==> config.mk <==
export PLATFORM = asap7
export DESIGN_NAME = serial_add_ctrl
export DESIGN_NICKNAME = d
export VERILOG_FILES = /design/src/rtl/serial_add_ctrl.sv
export SDC_FILE = /design/constraint.sdc
export NUM_CORES = 1
export LEC_CHECK = 0
export BUFFER_PORTS_ARGS = -buffer_cell BUFx2_ASAP7_75t_R
export CORE_AREA = 1.2 1.2 22.6 12.2
export CORNER = TC
export CTS_CLUSTER_DIAMETER = 40
export CTS_CLUSTER_SIZE = 20
export DETAILED_ROUTE_END_ITERATION = 12
export DIE_AREA = 0 0 23.8 13.4
export MAX_ROUTING_LAYER = M5
export PLACE_DENSITY = 0.53
export SLEW_MARGIN = 20
export SYNTH_ARGS = -nofsm -noshare
export SYNTH_HDL_FRONTEND = slang
export SYNTH_SLANG_ARGS = --single-unit
==> constraint.sdc <==
# times in ps, capacitances in fF
create_clock -name clk -period 310 [get_ports clk]
set_clock_uncertainty 15 [all_clocks]
set_input_delay 15.5 -clock clk [delete_from_list [all_inputs] [get_ports clk]]
set_output_delay 15.5 -clock clk [all_outputs]
set_load 1 [all_outputs]
==> src/rtl/serial_add_ctrl.sv <==
// serial_add_ctrl: bit-serial add/subtract engine with a start/busy/done handshake.
// Sequences a 1-bit full-adder cell (fa2) over WIDTH-bit operands, LSB first.
// Optional build macro SERIAL_ADD_DIGIT2_EN: two chained cells retire two bits per cycle
// (WIDTH must then be even and >= 4).

// 1-bit full-adder cell
module fa2 (
    input  logic i_a,
    input  logic i_b,
    input  logic i_ci,
    output logic o_s,
    output logic o_co
);
    assign o_s  = i_a ^ i_b ^ i_ci;
    assign o_co = (i_a & i_b) | (i_ci & (i_a ^ i_b));
endmodule

module serial_add_ctrl #(
    parameter int WIDTH = 32
) (
    input  logic             clk,
    input  logic             reset_n,
    input  logic             start,
    input  logic             op_sub,
    input  logic [WIDTH-1:0] a,
    input  logic [WIDTH-1:0] b,
    output logic             busy,
    output logic             done,
    output logic [WIDTH-1:0] result,
    output logic             cout,
    output logic             overflow
);
    localparam int unsigned CNT_W = $clog2(WIDTH) + 1;
`ifdef SERIAL_ADD_DIGIT2_EN
    localparam logic [CNT_W-1:0] LAST_CNT = CNT_W'(WIDTH / 2 - 1);
`else
    localparam logic [CNT_W-1:0] LAST_CNT = CNT_W'(WIDTH - 1);
`endif

    typedef enum logic [1:0] {
        S_IDLE = 2'd0,
        S_RUN  = 2'd1,
        S_DONE = 2'd2
    } state_t;

    state_t             r_state;
    logic [WIDTH-1:0]   r_sa;
    logic [WIDTH-1:0]   r_sb;
    logic               r_carry;
    logic [CNT_W-1:0]   r_cnt;
    logic [WIDTH-1:0]   r_result;
    logic               r_busy;
    logic               r_done;
    logic               r_cout;
    logic               r_ovf;

    logic               w_s0;
    logic               w_c0;
    logic [WIDTH-1:0]   w_result_next;
    logic [WIDTH-1:0]   w_sa_next;
    logic [WIDTH-1:0]   w_sb_next;
    logic               w_carry_next;
    logic               w_ovf_step;

    // Low-order cell: always consumes the current LSB of each operand
    fa2 u_fa0 (
        .i_a  (r_sa[0]),
        .i_b  (r_sb[0]),
        .i_ci (r_carry),
        .o_s  (w_s0),
        .o_co (w_c0)
    );

`ifdef SERIAL_ADD_DIGIT2_EN
    logic w_s1;
    logic w_c1;

    // High-order cell chained on the low cell's carry
    fa2 u_fa1 (
        .i_a  (r_sa[1]),
        .i_b  (r_sb[1]),
        .i_ci (w_c0),
        .o_s  (w_s1),
        .o_co (w_c1)
    );

    assign w_result_next = {w_s1, w_s0, r_result[WIDTH-1:2]};
    assign w_sa_next     = {2'b00, r_sa[WIDTH-1:2]};
    assign w_sb_next     = {2'b00, r_sb[WIDTH-1:2]};
    assign w_carry_next  = w_c1;
    // On the final step w_c0 is the carry into the MSB
    assign w_ovf_step    = w_c0 ^ w_c1;
`else
    assign w_result_next = {w_s0, r_result[WIDTH-1:1]};
    assign w_sa_next     = {1'b0, r_sa[WIDTH-1:1]};
    assign w_sb_next     = {1'b0, r_sb[WIDTH-1:1]};
    assign w_carry_next  = w_c0;
    // On the final step r_carry is the carry into the MSB
    assign w_ovf_step    = r_carry ^ w_c0;
`endif

    // Control FSM, datapath shift registers and registered handshake outputs
    always_ff @(posedge clk or negedge reset_n) begin
        if (!reset_n) begin
            r_state  <= S_IDLE;
            r_sa     <= '0;
            r_sb     <= '0;
            r_carry  <= 1'b0;
            r_cnt    <= '0;
            r_result <= '0;
            r_busy   <= 1'b0;
            r_done   <= 1'b0;
            r_cout   <= 1'b0;
            r_ovf    <= 1'b0;
        end else begin
            r_done <= 1'b0;
            case (r_state)
                S_IDLE: begin
                    if (start) begin
                        r_sa     <= a;
                        r_sb     <= op_sub ? ~b : b;
                        r_carry  <= op_sub;
                        r_cnt    <= '0;
                        r_result <= '0;
                        r_busy   <= 1'b1;
                        r_state  <= S_RUN;
                    end
                end
                S_RUN: begin
                    r_result <= w_result_next;
                    r_sa     <= w_sa_next;
                    r_sb     <= w_sb_next;
                    r_carry  <= w_carry_next;
                    r_cnt    <= r_cnt + CNT_W'(1);
                    if (r_cnt == LAST_CNT) begin
                        r_cout  <= w_carry_next;
                        r_ovf   <= w_ovf_step;
                        r_done  <= 1'b1;
                        r_state <= S_DONE;
                    end
                end
                S_DONE: begin
                    r_busy  <= 1'b0;
                    r_state <= S_IDLE;
                end
                default: begin
                    r_busy  <= 1'b0;
                    r_state <= S_IDLE;
                end
            endcase
        end
    end

    assign busy     = r_busy;
    assign done     = r_done;
    assign result   = r_result;
    assign cout     = r_cout;
    assign overflow = r_ovf;

endmodule

==> impl_summary.log, run 1 <==
[metrics] Final Slew Violations: 0
[metrics] library cell occupying the most area in the post-synthesis netlist: DFFASRHQNx1
[metrics] flop and latch count out of synthesis: around 110
[metrics] ports placed on the boundary: roughly 100
[metrics] relative slew slack: a little under two fifths
[metrics] largest fanout of any net on the critical path: 55
[metrics] cell with the largest stage delay on the worst path: DFFASRHQNx1
[metrics] area taken by flip-flops and latches: roughly 41 um2
[metrics] number of design rule violations left after detail routing: 0
[metrics] cell count of the worst reg-to-reg path: 4
[metrics] global-route wire length before repair: between 2000 and 3000 um
[metrics] Hold WC Path Type: in2reg
[metrics] run status: completed
[metrics] Worst Path Class, Setup: reg2reg
[metrics] Min Clock Period, post-route: 285 ps
[metrics] antenna cell count: 0
[metrics] async set-or-reset flop fraction in the synthesized netlist: between 90% and 100%
[metrics] Cell Pwr Density: between 15000 and 20000 mW/mm2
[metrics] final setup violation count: 0
[metrics] commonest register cell after synthesis: DFFASRHQNx1
[metrics] Setup WS post-layout: 24.9 ps
[metrics] TritonCTS clock tree: built
[metrics] Largest delay share family, worst path: compound AO/OA/AOI/OAI gates
[metrics] total number of vias: between 5k and 6k
[metrics] Tot GR Track Use: a little under a tenth
[metrics] maximum frequency from static timing analysis: ~3.5 GHz
[metrics] pre-CTS setup slack: between 30 and 40 ps
[metrics] cell with the most instances after synthesis: DFFASRHQNx1
[metrics] Clock transition at path regs: between 15 and 20 ps
[metrics] count of nets left with antenna violations after detail routing: 0
[metrics] overall die area: roughly 320 um2
[metrics] fraction of layout instances using a drive strength above 1: about two fifths
[metrics] max-capacitance violation count: 0
[metrics] cells after synthesis: 498
[metrics] nets@finish: 830
[metrics] maximum number of pins on one net before global-route repair: 56
[metrics] list of most frequent post-synthesis cells: DFFASRHQNx1, INVx1, BUFx2
[metrics] Yosys warning count: 1
[metrics] fillcell total: between 1k and 1.5k
[metrics] WHS Path Cells: 5
[metrics] startpoint kind of the worst setup timing path: flip-flop
[metrics] setup slack of the most critical reg-to-reg path: 25 ps
[metrics] Sum Neg Setup Slack: 0 ps
[metrics] CTS buffer count: 9
[metrics] vias per std cell: between 6 and 7
[metrics] Hold Path Origin: b[31]
[metrics] Synth area leaders: DFFASRHQNx1, XNOR2x2, OA222x2
[metrics] number of post-CTS setup repair buffers: 0
[metrics] endpoint with the worst hold slack: r_sb[31]$_DFFE_PN0P_
[metrics] floorplan die height: 13.4 um
[metrics] final standard cell area without fillers: ~100 um2
[metrics] Inst Count DP: 760
[metrics] Row Count: 40
[metrics] source of the worst register-to-register timing path: r_state[1]$_DFFE_PN0P_
[metrics] Finished Core Util: 43.3%
[metrics] vias in the first global route: roughly 5.5k
[metrics] share of synthesized area occupied by flip-flops and latches: a little over half
[metrics] library cells used by synthesis: 32
[metrics] Crit Reg-Reg Endpoint: r_sb[4]$_DFFE_PN0P_
[metrics] top-area cell type share of the netlist area: between 50 and 60%
[metrics] starting density of the core: 34.4%
[metrics] detail-routed net length per standard cell: roughly 2.1 um
[metrics] final hold violations: 0
[metrics] residual overflow from global routing: 0
[metrics] routability congestion estimate: between 0.5 and 0.6
[metrics] mean instance size in the synthesized netlist: around 0.16 um2
[metrics] CP required: between 300 and 400 ps
[metrics] drt total wl: 1800 um
[metrics] area inside the core boundary: 230 um2
[metrics] drt pass-1 iters: 4
[metrics] P_leak: 65.4 nW
[metrics] Worst Hold Margin: around 4 ps
[metrics] CP peak stage delay: around 71 ps
[metrics] clock root buffer: BUFx8
[metrics] worst path cell trace: BUFx10, OA21x2, OA222x2, INVx2
[metrics] Non-Filler Instances: about 850
[metrics] clock latency at the later pin of the worst-skew pair: 58 ps
[metrics] layout overhead on the synthesized area: 25.7%
[metrics] RSZ-0062 raised after global routing: no
[metrics] maximum vdd ir drop: 0.00539 V
[metrics] startpoint of the worst setup timing path: r_state[1]$_DFFE_PN0P_
[metrics] number of clock sinks: 109
[metrics] Iteration-0 DRC Markers: ~150
[metrics] number of buffers inserted by port buffering: approximately 100
[metrics] detailed placement HPWL: approximately 1200 um
[metrics] cell area after technology mapping: 79.3 um2
[metrics] CP endpoint kind: flip-flop
[metrics] final worst path period share: roughly 92%
[metrics] transition time at the pin with the least slew margin: ~200 ps
[metrics] CTS HTree Levels: 3
[metrics] Buf+Inv Stages, Crit Path: 2
[metrics] total power consumption of the routed design: between 1.5 and 2 mW
[metrics] CP Data Arrival Time: 310 ps
[metrics] die width: roughly 24 um
[metrics] maximum clock path buffer count: 2
[metrics] Area after DPL: 92.3 um2
[metrics] multi-input gate area in the final layout: roughly 30 um2
power breakdown:
part           leakage, nW  internal [mW]  switching (mW)
Sequential            17.9          0.650           0.101
Clock                 3.02          0.131           0.139
Combinational         44.5          0.417           0.405
layout make-up:
type | instances | area share (%)
Sequential cell | 109 | 41.4
Timing Repair Buffer | 188 | 14.5
Inverter | 94 | 4.53
Clock inverter | 3 | 0.234
Multi-Input combinational cell | 250 | 30.1
Tie cell | 109 | 4.78
Tap cell | 80 | 2.34
Clock buffer | 13 | 2.08
layout by cell type, fill, tap and decap left out, drive strengths merged, types with 4 or more instances in the layout:
| cell | n |
|---|---|
| BUF | 201 |
| DFFASRHQN | 109 |
| TIEHI | 109 |
| INV | 97 |
| AO32 | 35 |
| XNOR2 | 31 |
| OA222 | 27 |
| AO21 | 26 |
| AND3 | 21 |
| OA21 | 21 |
| OAI21 | 17 |
| NOR2 | 17 |
| OR3 | 16 |
| AOI22 | 15 |
| AOI21 | 4 |
what timing repair did:
action | in CTS | in global routing
hold buffers | 70 | 0
gates resized for setup | 0 | 0
setup endpoints to repair | 0 | 0
hold endpoints to repair | 104 | 0
per-layer routing:
metal  track usage, %  routed length, um  up-vias
M1                  -                  -     2145
M6                  -                  0        0
M5               2.00                 69        0
M4               2.93                141       81
M7                  -                  0        -
M2               17.4                789     3288
M3               12.4                803      316
worst max-delay path by stage:
| stage | end | slack (ps) | cells past startpoint |
|---|---|---|---|
| floorplan | cout$_DFFE_PN0P_ | 51 | 4 |
| global placement | r_sb[0]$_DFFE_PN0P_ | 34 | 4 |
| detailed placement | r_sb[4]$_DFFE_PN0P_ | 31 | 4 |
| CTS | r_sb[7]$_DFFE_PN0P_ | 27 | 4 |
| global route | r_sb[4]$_DFFE_PN0P_ | 19 | 4 |
| finish | r_sb[4]$_DFFE_PN0P_ | 25 | 4 |
cell families after synthesis:
| logic type | after synthesis | share of synthesized area [%] |
|---|---|---|
| compound gates | 150 | 23.4 |
| xor+xnor | 33 | 6.67 |
| fa+ha+maj | 1 | 0.257 |
| buf+inv | 138 | 10.0 |
| flops | 109 | 52.1 |
| other cells | 1 | 0.0551 |
| simple gates | 66 | 7.52 |
state kept, by name (all words and copies together), names as in the netlist:
signal / flops
busy: 1
overflow: 1
r_state: 2
r_cnt: 6
r_sa: 32
done: 1
r_carry: 1
r_sb: 32
cout: 1
result: 32
worst min-delay path, delay by kind of cell:
kind,cells,cell delay [ps]
AOI/OAI and AO/OA,1,8
buffers and inverters,3,46
xor gates and xnor gates,1,22
Note: power is estimated with default switching activity, not from simulation.
==> inputs of run 2 (changes only) <==
--- a/config.mk
+++ b/config.mk
@@ -6,14 +6,15 @@
 export NUM_CORES = 1
 export LEC_CHECK = 0
 export BUFFER_PORTS_ARGS = -buffer_cell BUFx2_ASAP7_75t_R
+export CELL_PAD_IN_SITES_DETAIL_PLACEMENT = 1
+export CELL_PAD_IN_SITES_GLOBAL_PLACEMENT = 2
 export CORE_AREA = 1.2 1.2 22.6 12.2
 export CORNER = TC
 export CTS_CLUSTER_DIAMETER = 40
 export CTS_CLUSTER_SIZE = 20
 export DETAILED_ROUTE_END_ITERATION = 12
 export DIE_AREA = 0 0 23.8 13.4
-export MAX_ROUTING_LAYER = M5
-export PLACE_DENSITY = 0.53
+export PLACE_DENSITY = 0.72
 export SLEW_MARGIN = 20
 export SYNTH_ARGS = -nofsm -noshare
 export SYNTH_HDL_FRONTEND = slang
==> impl_summary.log, run 2 (synthesized netlist as in run 1, its figures left out) <==
[metrics] count of nets left with antenna violations after detail routing: 0 (unchanged)
[metrics] CTS-repair resized insts: 0 (unchanged)
[metrics] CTS HTree Levels: 3 (unchanged)
[metrics] layout overhead on the synthesized area: 26.5% (was 25.7%)
[metrics] Setup WS post-layout: 34.4 ps (was 24.9 ps)
[metrics] final hold violations: 0 (unchanged)
[metrics] pre-CTS setup slack: 41.9 ps (was 30.5 ps)
[metrics] clock latency at the later pin of the worst-skew pair: 59 ps (was 58 ps)
[metrics] Crit Reg-Reg Endpoint: r_sb[25]$_DFFE_PN0P_ (was r_sb[4]$_DFFE_PN0P_)
[metrics] vias in the first global route: 5478 (was 5459)
[metrics] drt total wl: 1800 um (about the same)
[metrics] detail-routed net length per standard cell: 2.13 um (about the same)
[metrics] total power consumption of the routed design: 1.86 mW (was 1.84 mW)
[metrics] share of power burned in registers: 40.4% (was 40.8%)
[metrics] setup slack of the most critical reg-to-reg path: 34 ps (was 25 ps)
[metrics] switching power: 665 uW (was 645 uW)
[metrics] total number of vias: 5844 (was 5830)
[metrics] transition time at the pin with the least slew margin: 161 ps (was 199 ps)
[metrics] maximum frequency from static timing analysis: 3.63 GHz (was 3.51 GHz)
[metrics] number of design rule violations left after detail routing: 0 (unchanged)
[metrics] Critical path destination: r_sb[25]$_DFFE_PN0P_ (was r_sb[4]$_DFFE_PN0P_)
[metrics] Iteration-0 DRC Markers: 170 (was 148)
[metrics] Cell Pwr Density: 18500 mW/mm2 (about the same)
[metrics] CP endpoint kind: flip-flop (unchanged)
[metrics] fraction of layout instances using a drive strength above 1: 41.7% (was 41.8%)
[metrics] largest fanout of any net on the critical path: 43 (was 55)
[metrics] source of the worst register-to-register timing path: r_state[1]$_DFFE_PN0P_ (unchanged)
[metrics] number of post-CTS setup repair buffers: 0 (unchanged)
[metrics] fillcell total: 1427 (was 1160)
[metrics] maximum number of pins on one net before global-route repair: 47 (was 56)
[metrics] run status: completed (unchanged)
[metrics] proportion of power drawn by the clock network: 15.2% (was 14.6%)
[metrics] final setup violation count: 0 (unchanged)
[metrics] Worst Hold Margin: 4.32 ps (was 3.99 ps)
[metrics] Final Slew Violations: 0 (unchanged)
[metrics] Tot GR Track Use: 6.89% (was 9.15%)
[metrics] CTS buffer count: 9 (unchanged)
[metrics] internal power summed over all cells: 1.19 mW (was 1.20 mW)
[metrics] RSZ-0062 raised after global routing: no (unchanged)
[metrics] Area after DPL: 92.2 um2 (was 92.3 um2)
[metrics] routability congestion estimate: 0.535 (was 0.557)
[metrics] detailed placement HPWL: 1240 um (was 1210 um)
[metrics] CP Data Arrival Time: 301 ps (was 310 ps)
[metrics] TritonCTS clock tree: built (unchanged)
[metrics] nets@finish: 829 (was 830)
[metrics] global-route wire length before repair: 2820 um (was 2850 um)
[metrics] relative slew slack: 49.8% (was 37.8%)
[metrics] commonest non-fill, non-tap cells in the layout: BUFx2, DFFASRHQNx1, TIEHIx1, INVx1, AO32x1 (unchanged)
[metrics] M3 wire len: 801 um (was 803 um)
[metrics] Row Count: 40 (unchanged)
[metrics] switching share of power: 35.8% (was 35.0%)
[metrics] CP required: 335 ps (about the same)
[metrics] starting density of the core: 34.4% (unchanged)
[metrics] maximum vdd ir drop: 0.00501 V (was 0.00539 V)
[metrics] area inside the core boundary: 230 um2 (unchanged)
[metrics] M2 Routed Length: 782 um (was 789 um)
[metrics] number of buffers inserted by port buffering: 103 (unchanged)
[metrics] clock root buffer: BUFx8 (unchanged)
[metrics] maximum clock path buffer count: 2 (unchanged)
[metrics] overall die area: 319 um2 (unchanged)
[metrics] vias per std cell: 6.92 (was 6.89)
[metrics] die width: 23.8 um (unchanged)
[metrics] Hold WC Path Type: in2reg (unchanged)
[metrics] cell count of the worst reg-to-reg path: 4 (unchanged)
[metrics] final worst path period share: 88.9% (was 92.0%)
[metrics] P_leak: 65.4 nW (about the same)
[metrics] Min Clock Period, post-route: 276 ps (was 285 ps)
[metrics] max-capacitance violation count: 0 (unchanged)
[metrics] Clock transition at path regs: 21 ps (was 20 ps)
[metrics] Worst Path Class, Setup: reg2reg (unchanged)
[metrics] ports placed on the boundary: 104 (unchanged)
[metrics] routed length on M4: 128 um (was 141 um)
[metrics] number of clock sinks: 109 (unchanged)
[metrics] share of total power in combinational logic: 44.3% (was 44.6%)
[metrics] drt pass-1 iters: 4 (unchanged)
[metrics] commonest non-fill, non-tap cell in the layout: BUFx2 (unchanged)
[metrics] startpoint of the worst setup timing path: r_state[1]$_DFFE_PN0P_ (unchanged)
[metrics] startpoint kind of the worst setup timing path: flip-flop (unchanged)
[metrics] final standard cell area without fillers: 100 um2 (was 99.7 um2)
[metrics] Sum Neg Setup Slack: 0 ps (unchanged)
[metrics] residual overflow from global routing: 0 (unchanged)
[metrics] antenna cell count: 0 (unchanged)
[metrics] floorplan die height: 13.4 um (unchanged)
==> run 2: cell count changes in the layout (fill, tap and decap cells not counted), sizes merged <==
cell / delta
BUF: -4
CKINVDC: +3
==> run 2: power groups by stage <==
| stage | Sequential, mW | Clock, mW | Combinational [mW] |
|---|---|---|---|
| after floorplan | 0.746 | 0 | 0.674 |
| after global placement | 0.760 | 0 | 0.800 |
| after detailed placement | 0.762 | 0 | 0.815 |
| after CTS | 0.752 | 0.291 | 0.830 |
| after global routing | 0.761 | 0.303 | 0.873 |
| final | 0.750 | 0.283 | 0.823 |
==> run 2: what timing repair did <==
| action | CTS | global route |
|---|---|---|
| hold endpoints to repair | 99 | 0 |
| hold buffers | 70 | 0 |
| setup endpoints to repair | 0 | 0 |
==> run 2: worst min path at each step <==
stage / start / endpoint / slack, ps / cells after the start
final: b[31] / r_sb[31]$_DFFE_PN0P_ / 4 / 5
after detailed placement: reset_n / r_sa[9]$_DFFE_PN0P_ / 21 / 1
after global placement: reset_n / r_sa[8]$_DFFE_PN0P_ / 21 / 1
after floorplan: reset_n / busy$_DFFE_PN0P_ / -21 / 0
after CTS: b[31] / r_sb[31]$_DFFE_PN0P_ / 1 / 5
after global routing: a[13] / r_sa[13]$_DFFE_PN0P_ / 1 / 5
==> run 2: stage by stage <==
stage / cells / utilization [%]
floorplan: 606 / -
global placement: 759 / 40.0
detailed placement: 759 / 40.0
CTS: 845 / 43.5
global route: 845 / 43.5
finish: 845 / 43.5
==> run 2: final cells by class <==
class                   instances  area [um2]  share of cell area, %
clock buffers                  10        1.78                   1.77
clock inverters                 6        1.25                   1.25
inverters                      94        4.52                   4.51
multi-input cells             250        30.0                   29.9
flip-flops and latches        109        41.3                   41.2
well taps                      80        2.33                   2.33
tie cells                     109        4.77                   4.75
repair buffers                187        14.3                   14.3
==> run 2: worst max-delay path: stages, from the launching register on <==
cell and delay, ps:
DFFASRHQNx1 67, BUFx6f 37, OA21x2 59, OA222x2 57, INVx2 8
==> run 2: routing by layer <==
metal	global-route usage [%]	part of all wire [%]
M4	2.27	7.1
M7	0	0
M6	0	0
M2	17.0	44
M3	12.3	45
M5	2.48	4.7
==> inputs of run 3 (changes only) <==
--- a/config.mk
+++ b/config.mk
@@ -15,6 +15,8 @@
 export DETAILED_ROUTE_END_ITERATION = 12
 export DIE_AREA = 0 0 23.8 13.4
 export PLACE_DENSITY = 0.72
+export REMOVE_ABC_BUFFERS = 1
+export SKIP_LAST_GASP = 1
 export SLEW_MARGIN = 20
 export SYNTH_ARGS = -nofsm -noshare
 export SYNTH_HDL_FRONTEND = slang
==> impl_summary.log, run 3 (synthesized netlist as in run 1, its figures left out) <==
[metrics] CTS buffer count: 9 (unchanged)
[metrics] Min Clock Period, post-route: 279 ps (was 276 ps)
[metrics] Final Slew Violations: 0 (unchanged)
[metrics] CP peak stage delay: 82 ps (was 67 ps)
[metrics] P_leak: 65.6 nW (was 65.4 nW)
[metrics] proportion of power drawn by the clock network: 15.7% (was 15.2%)
[metrics] fraction of layout instances using a drive strength above 1: 41.8% (was 41.7%)
[metrics] die width: 23.8 um (unchanged)
[metrics] relative slew slack: 52.7% (was 49.8%)
[metrics] final setup violation count: 0 (unchanged)
[metrics] Area after DPL: 92.2 um2 (unchanged)
[metrics] maximum clock path buffer count: 2 (unchanged)
[metrics] maximum vdd ir drop: 0.00507 V (was 0.00501 V)
[metrics] setup slack of the most critical reg-to-reg path: 31 ps (was 34 ps)
[metrics] Hold WC Path Type: in2reg (unchanged)
[metrics] commonest non-fill, non-tap cell in the layout: BUFx2 (unchanged)
[metrics] number of design rule violations left after detail routing: 0 (unchanged)
[metrics] area inside the core boundary: 230 um2 (unchanged)
[metrics] global-route wire length before repair: 2810 um (was 2820 um)
[metrics] Iteration-0 DRC Markers: 196 (was 170)
[metrics] clock root buffer: BUFx8 (unchanged)
[metrics] final standard cell area without fillers: 99.9 um2 (was 100 um2)
[metrics] detail-routed net length per standard cell: 2.10 um (was 2.13 um)
[metrics] layout overhead on the synthesized area: 25.9% (was 26.5%)
[metrics] internal power summed over all cells: 1.22 mW (was 1.19 mW)
[metrics] total number of vias: 5898 (was 5844)
[metrics] Cell Pwr Density: 18700 mW/mm2 (was 18500 mW/mm2)
[metrics] Sum Neg Setup Slack: 0 ps (unchanged)
[metrics] clock latency at the later pin of the worst-skew pair: 58 ps (was 59 ps)
[metrics] CP endpoint kind: flip-flop (unchanged)
[metrics] CP Data Arrival Time: 304 ps (was 301 ps)
[metrics] WHS Path Cells: 4 (was 5)
[metrics] maximum number of pins on one net before global-route repair: 71 (was 47)
[metrics] Clock transition at path regs: 20 ps (was 21 ps)
[metrics] share of power burned in registers: 40.2% (was 40.4%)
[metrics] detailed placement HPWL: 1220 um (was 1240 um)
[metrics] count of nets left with antenna violations after detail routing: 0 (unchanged)
[metrics] switching power: 651 uW (was 665 uW)
[metrics] max-capacitance violation count: 0 (unchanged)
[metrics] Row Count: 40 (unchanged)
[metrics] switching share of power: 34.9% (was 35.8%)
[metrics] share of total power in combinational logic: 44.0% (was 44.3%)
[metrics] TritonCTS clock tree: built (unchanged)
[metrics] routability congestion estimate: 0.506 (was 0.535)
[metrics] starting density of the core: 34.4% (unchanged)
[metrics] number of clock sinks: 109 (unchanged)
[metrics] floorplan die height: 13.4 um (unchanged)
[metrics] cell count of the worst reg-to-reg path: 5 (was 4)
[metrics] number of post-CTS setup repair buffers: 0 (unchanged)
[metrics] most congested layer reported by global routing: M2 (unchanged)
[metrics] CTS HTree Levels: 3 (unchanged)
[metrics] M3 usage: 12.2% (was 12.3%)
[metrics] M2 Track Usage GR: 16.7% (was 17.0%)
[metrics] source of the worst register-to-register timing path: r_state[1]$_DFFE_PN0P_ (unchanged)
[metrics] drt total wl: 1770 um (was 1800 um)
[metrics] CP required: 334 ps (was 335 ps)
[metrics] worst path cell trace: INVx1, OR3x1, BUFx3, OA222x2, INVx2 (was BUFx6f, OA21x2, OA222x2, INVx2)
[metrics] largest fanout of any net on the critical path: 30 (was 43)
[metrics] nets@finish: 830 (was 829)
[metrics] final hold violations: 0 (unchanged)
[metrics] endpoint with the worst hold slack: r_sb[27]$_DFFE_PN0P_ (was r_sb[31]$_DFFE_PN0P_)
[metrics] global routing M4 resource utilization: 2.52% (was 2.27%)
[metrics] Hold Path Origin: b[27] (was b[31])
[metrics] number of buffers inserted by port buffering: 103 (unchanged)
[metrics] overall die area: 319 um2 (unchanged)
[metrics] Buf+Inv Stages, Crit Path: 3 (was 2)
[metrics] RSZ-0062 raised after global routing: no (unchanged)
[metrics] final worst path period share: 90.0% (was 88.9%)
[metrics] Setup WS post-layout: 30.9 ps (was 34.4 ps)
[metrics] startpoint kind of the worst setup timing path: flip-flop (unchanged)
[metrics] transition time at the pin with the least slew margin: 151 ps (was 161 ps)
[metrics] pre-CTS setup slack: 39.4 ps (was 41.9 ps)
[metrics] ports placed on the boundary: 104 (unchanged)
[metrics] vias per std cell: 6.97 (was 6.92)
[metrics] Crit Reg-Reg Endpoint: r_sb[4]$_DFFE_PN0P_ (was r_sb[25]$_DFFE_PN0P_)
[metrics] Worst Path Class, Setup: reg2reg (unchanged)
[metrics] run status: completed (unchanged)
[metrics] Tot GR Track Use: 6.78% (was 6.89%)
[metrics] residual overflow from global routing: 0 (unchanged)
[metrics] commonest non-fill, non-tap cells in the layout: BUFx2, DFFASRHQNx1, TIEHIx1, INVx1, AO32x1 (unchanged)
[metrics] Largest delay share family, worst path: flip-flops (was compound AO/OA/AOI/OAI gates)
[metrics] antenna cell count: 0 (unchanged)
[metrics] drt pass-1 iters: 4 (unchanged)
[metrics] vias in the first global route: 5548 (was 5478)
[metrics] maximum frequency from static timing analysis: 3.58 GHz (was 3.63 GHz)
[metrics] cell with the largest stage delay on the worst path: DFFASRHQNx1 (unchanged)
[run 3: cell types whose count changed in the layout (fill, tap and decap cells not counted)]
cell,delta
BUFx10,+3
BUFx2,+2
BUFx6f,-2
CKINVDCx5p33,-2
BUFx3,+1
CKINVDCx6p67,-1
INVx3,-1
INVx5,+1
[run 3: worst max-delay path by stage]
stage / startpoint / endpoint / slack (ps) / depth (start not counted)
after detailed placement: r_cnt[2]$_DFFE_PN0P_ / cout$_DFFE_PN0P_ / 39 / 4
final: r_state[1]$_DFFE_PN0P_ / r_sb[4]$_DFFE_PN0P_ / 31 / 5
after global placement: r_cnt[2]$_DFFE_PN0P_ / cout$_DFFE_PN0P_ / 39 / 4
after floorplan: r_state[0]$_DFFE_PN0P_ / r_sb[0]$_DFFE_PN0P_ / -316 / 4
after global routing: r_state[1]$_DFFE_PN0P_ / r_sb[4]$_DFFE_PN0P_ / 25 / 5
after CTS: r_state[1]$_DFFE_PN0P_ / r_sb[4]$_DFFE_PN0P_ / 36 / 5
[run 3: final cells by class]
| class | count | area (um2) |
|---|---|---|
| clock buffer | 13 | 2.26 |
| inverter | 94 | 4.52 |
| clock inverter | 3 | 0.292 |
| multi-input combinational | 250 | 30.0 |
| tie | 109 | 4.77 |
| tap | 80 | 2.33 |
| timing repair buffer | 188 | 14.4 |
| sequential | 109 | 41.3 |
| fill | 1405 | 130 |
[run 3: power groups by stage]
| stage | Combinational [mW] | Clock (mW) | Sequential [mW] |
|---|---|---|---|
| after floorplan | 0.618 | 0 | 0.772 |
| after global placement | 0.800 | 0 | 0.760 |
| after detailed placement | 0.812 | 0 | 0.762 |
| after CTS | 0.829 | 0.299 | 0.752 |
| after global routing | 0.873 | 0.311 | 0.762 |
| final | 0.822 | 0.293 | 0.751 |
[run 3: metrics by stage]
stage          total power, mW  utilization [%]  instances  hold WS [ps]
2_1_floorplan             1.39                -        562         -20.7
3_3_place_gp              1.56             40.0        759          12.3
3_5_place_dp              1.57             40.0        759          12.6
4_1_cts                   1.88             43.4        846          3.14
5_1_grt                   1.95             43.4        846          3.85
6_report                  1.87             43.4        846          4.31
[run 3: tightest hold or removal path, cell delays in order]
cell    delay, ps
BUFx2          14
XOR2x2         26
AO32x1         18
AO21x1         18
[run 3: timing repair]
action | 4_1_cts | 5_1_grt
resized for setup | 0 | 0
hold buffers | 71 | 0
hold endpoints to repair | 87 | 0
[run 3: layer usage]
layer  up-vias  wire length [um]
M7           -                 0
M6           0                 0
M5           0                71
M4          70               163
M3         342               781
M2        3341               756
M1        2145                 -
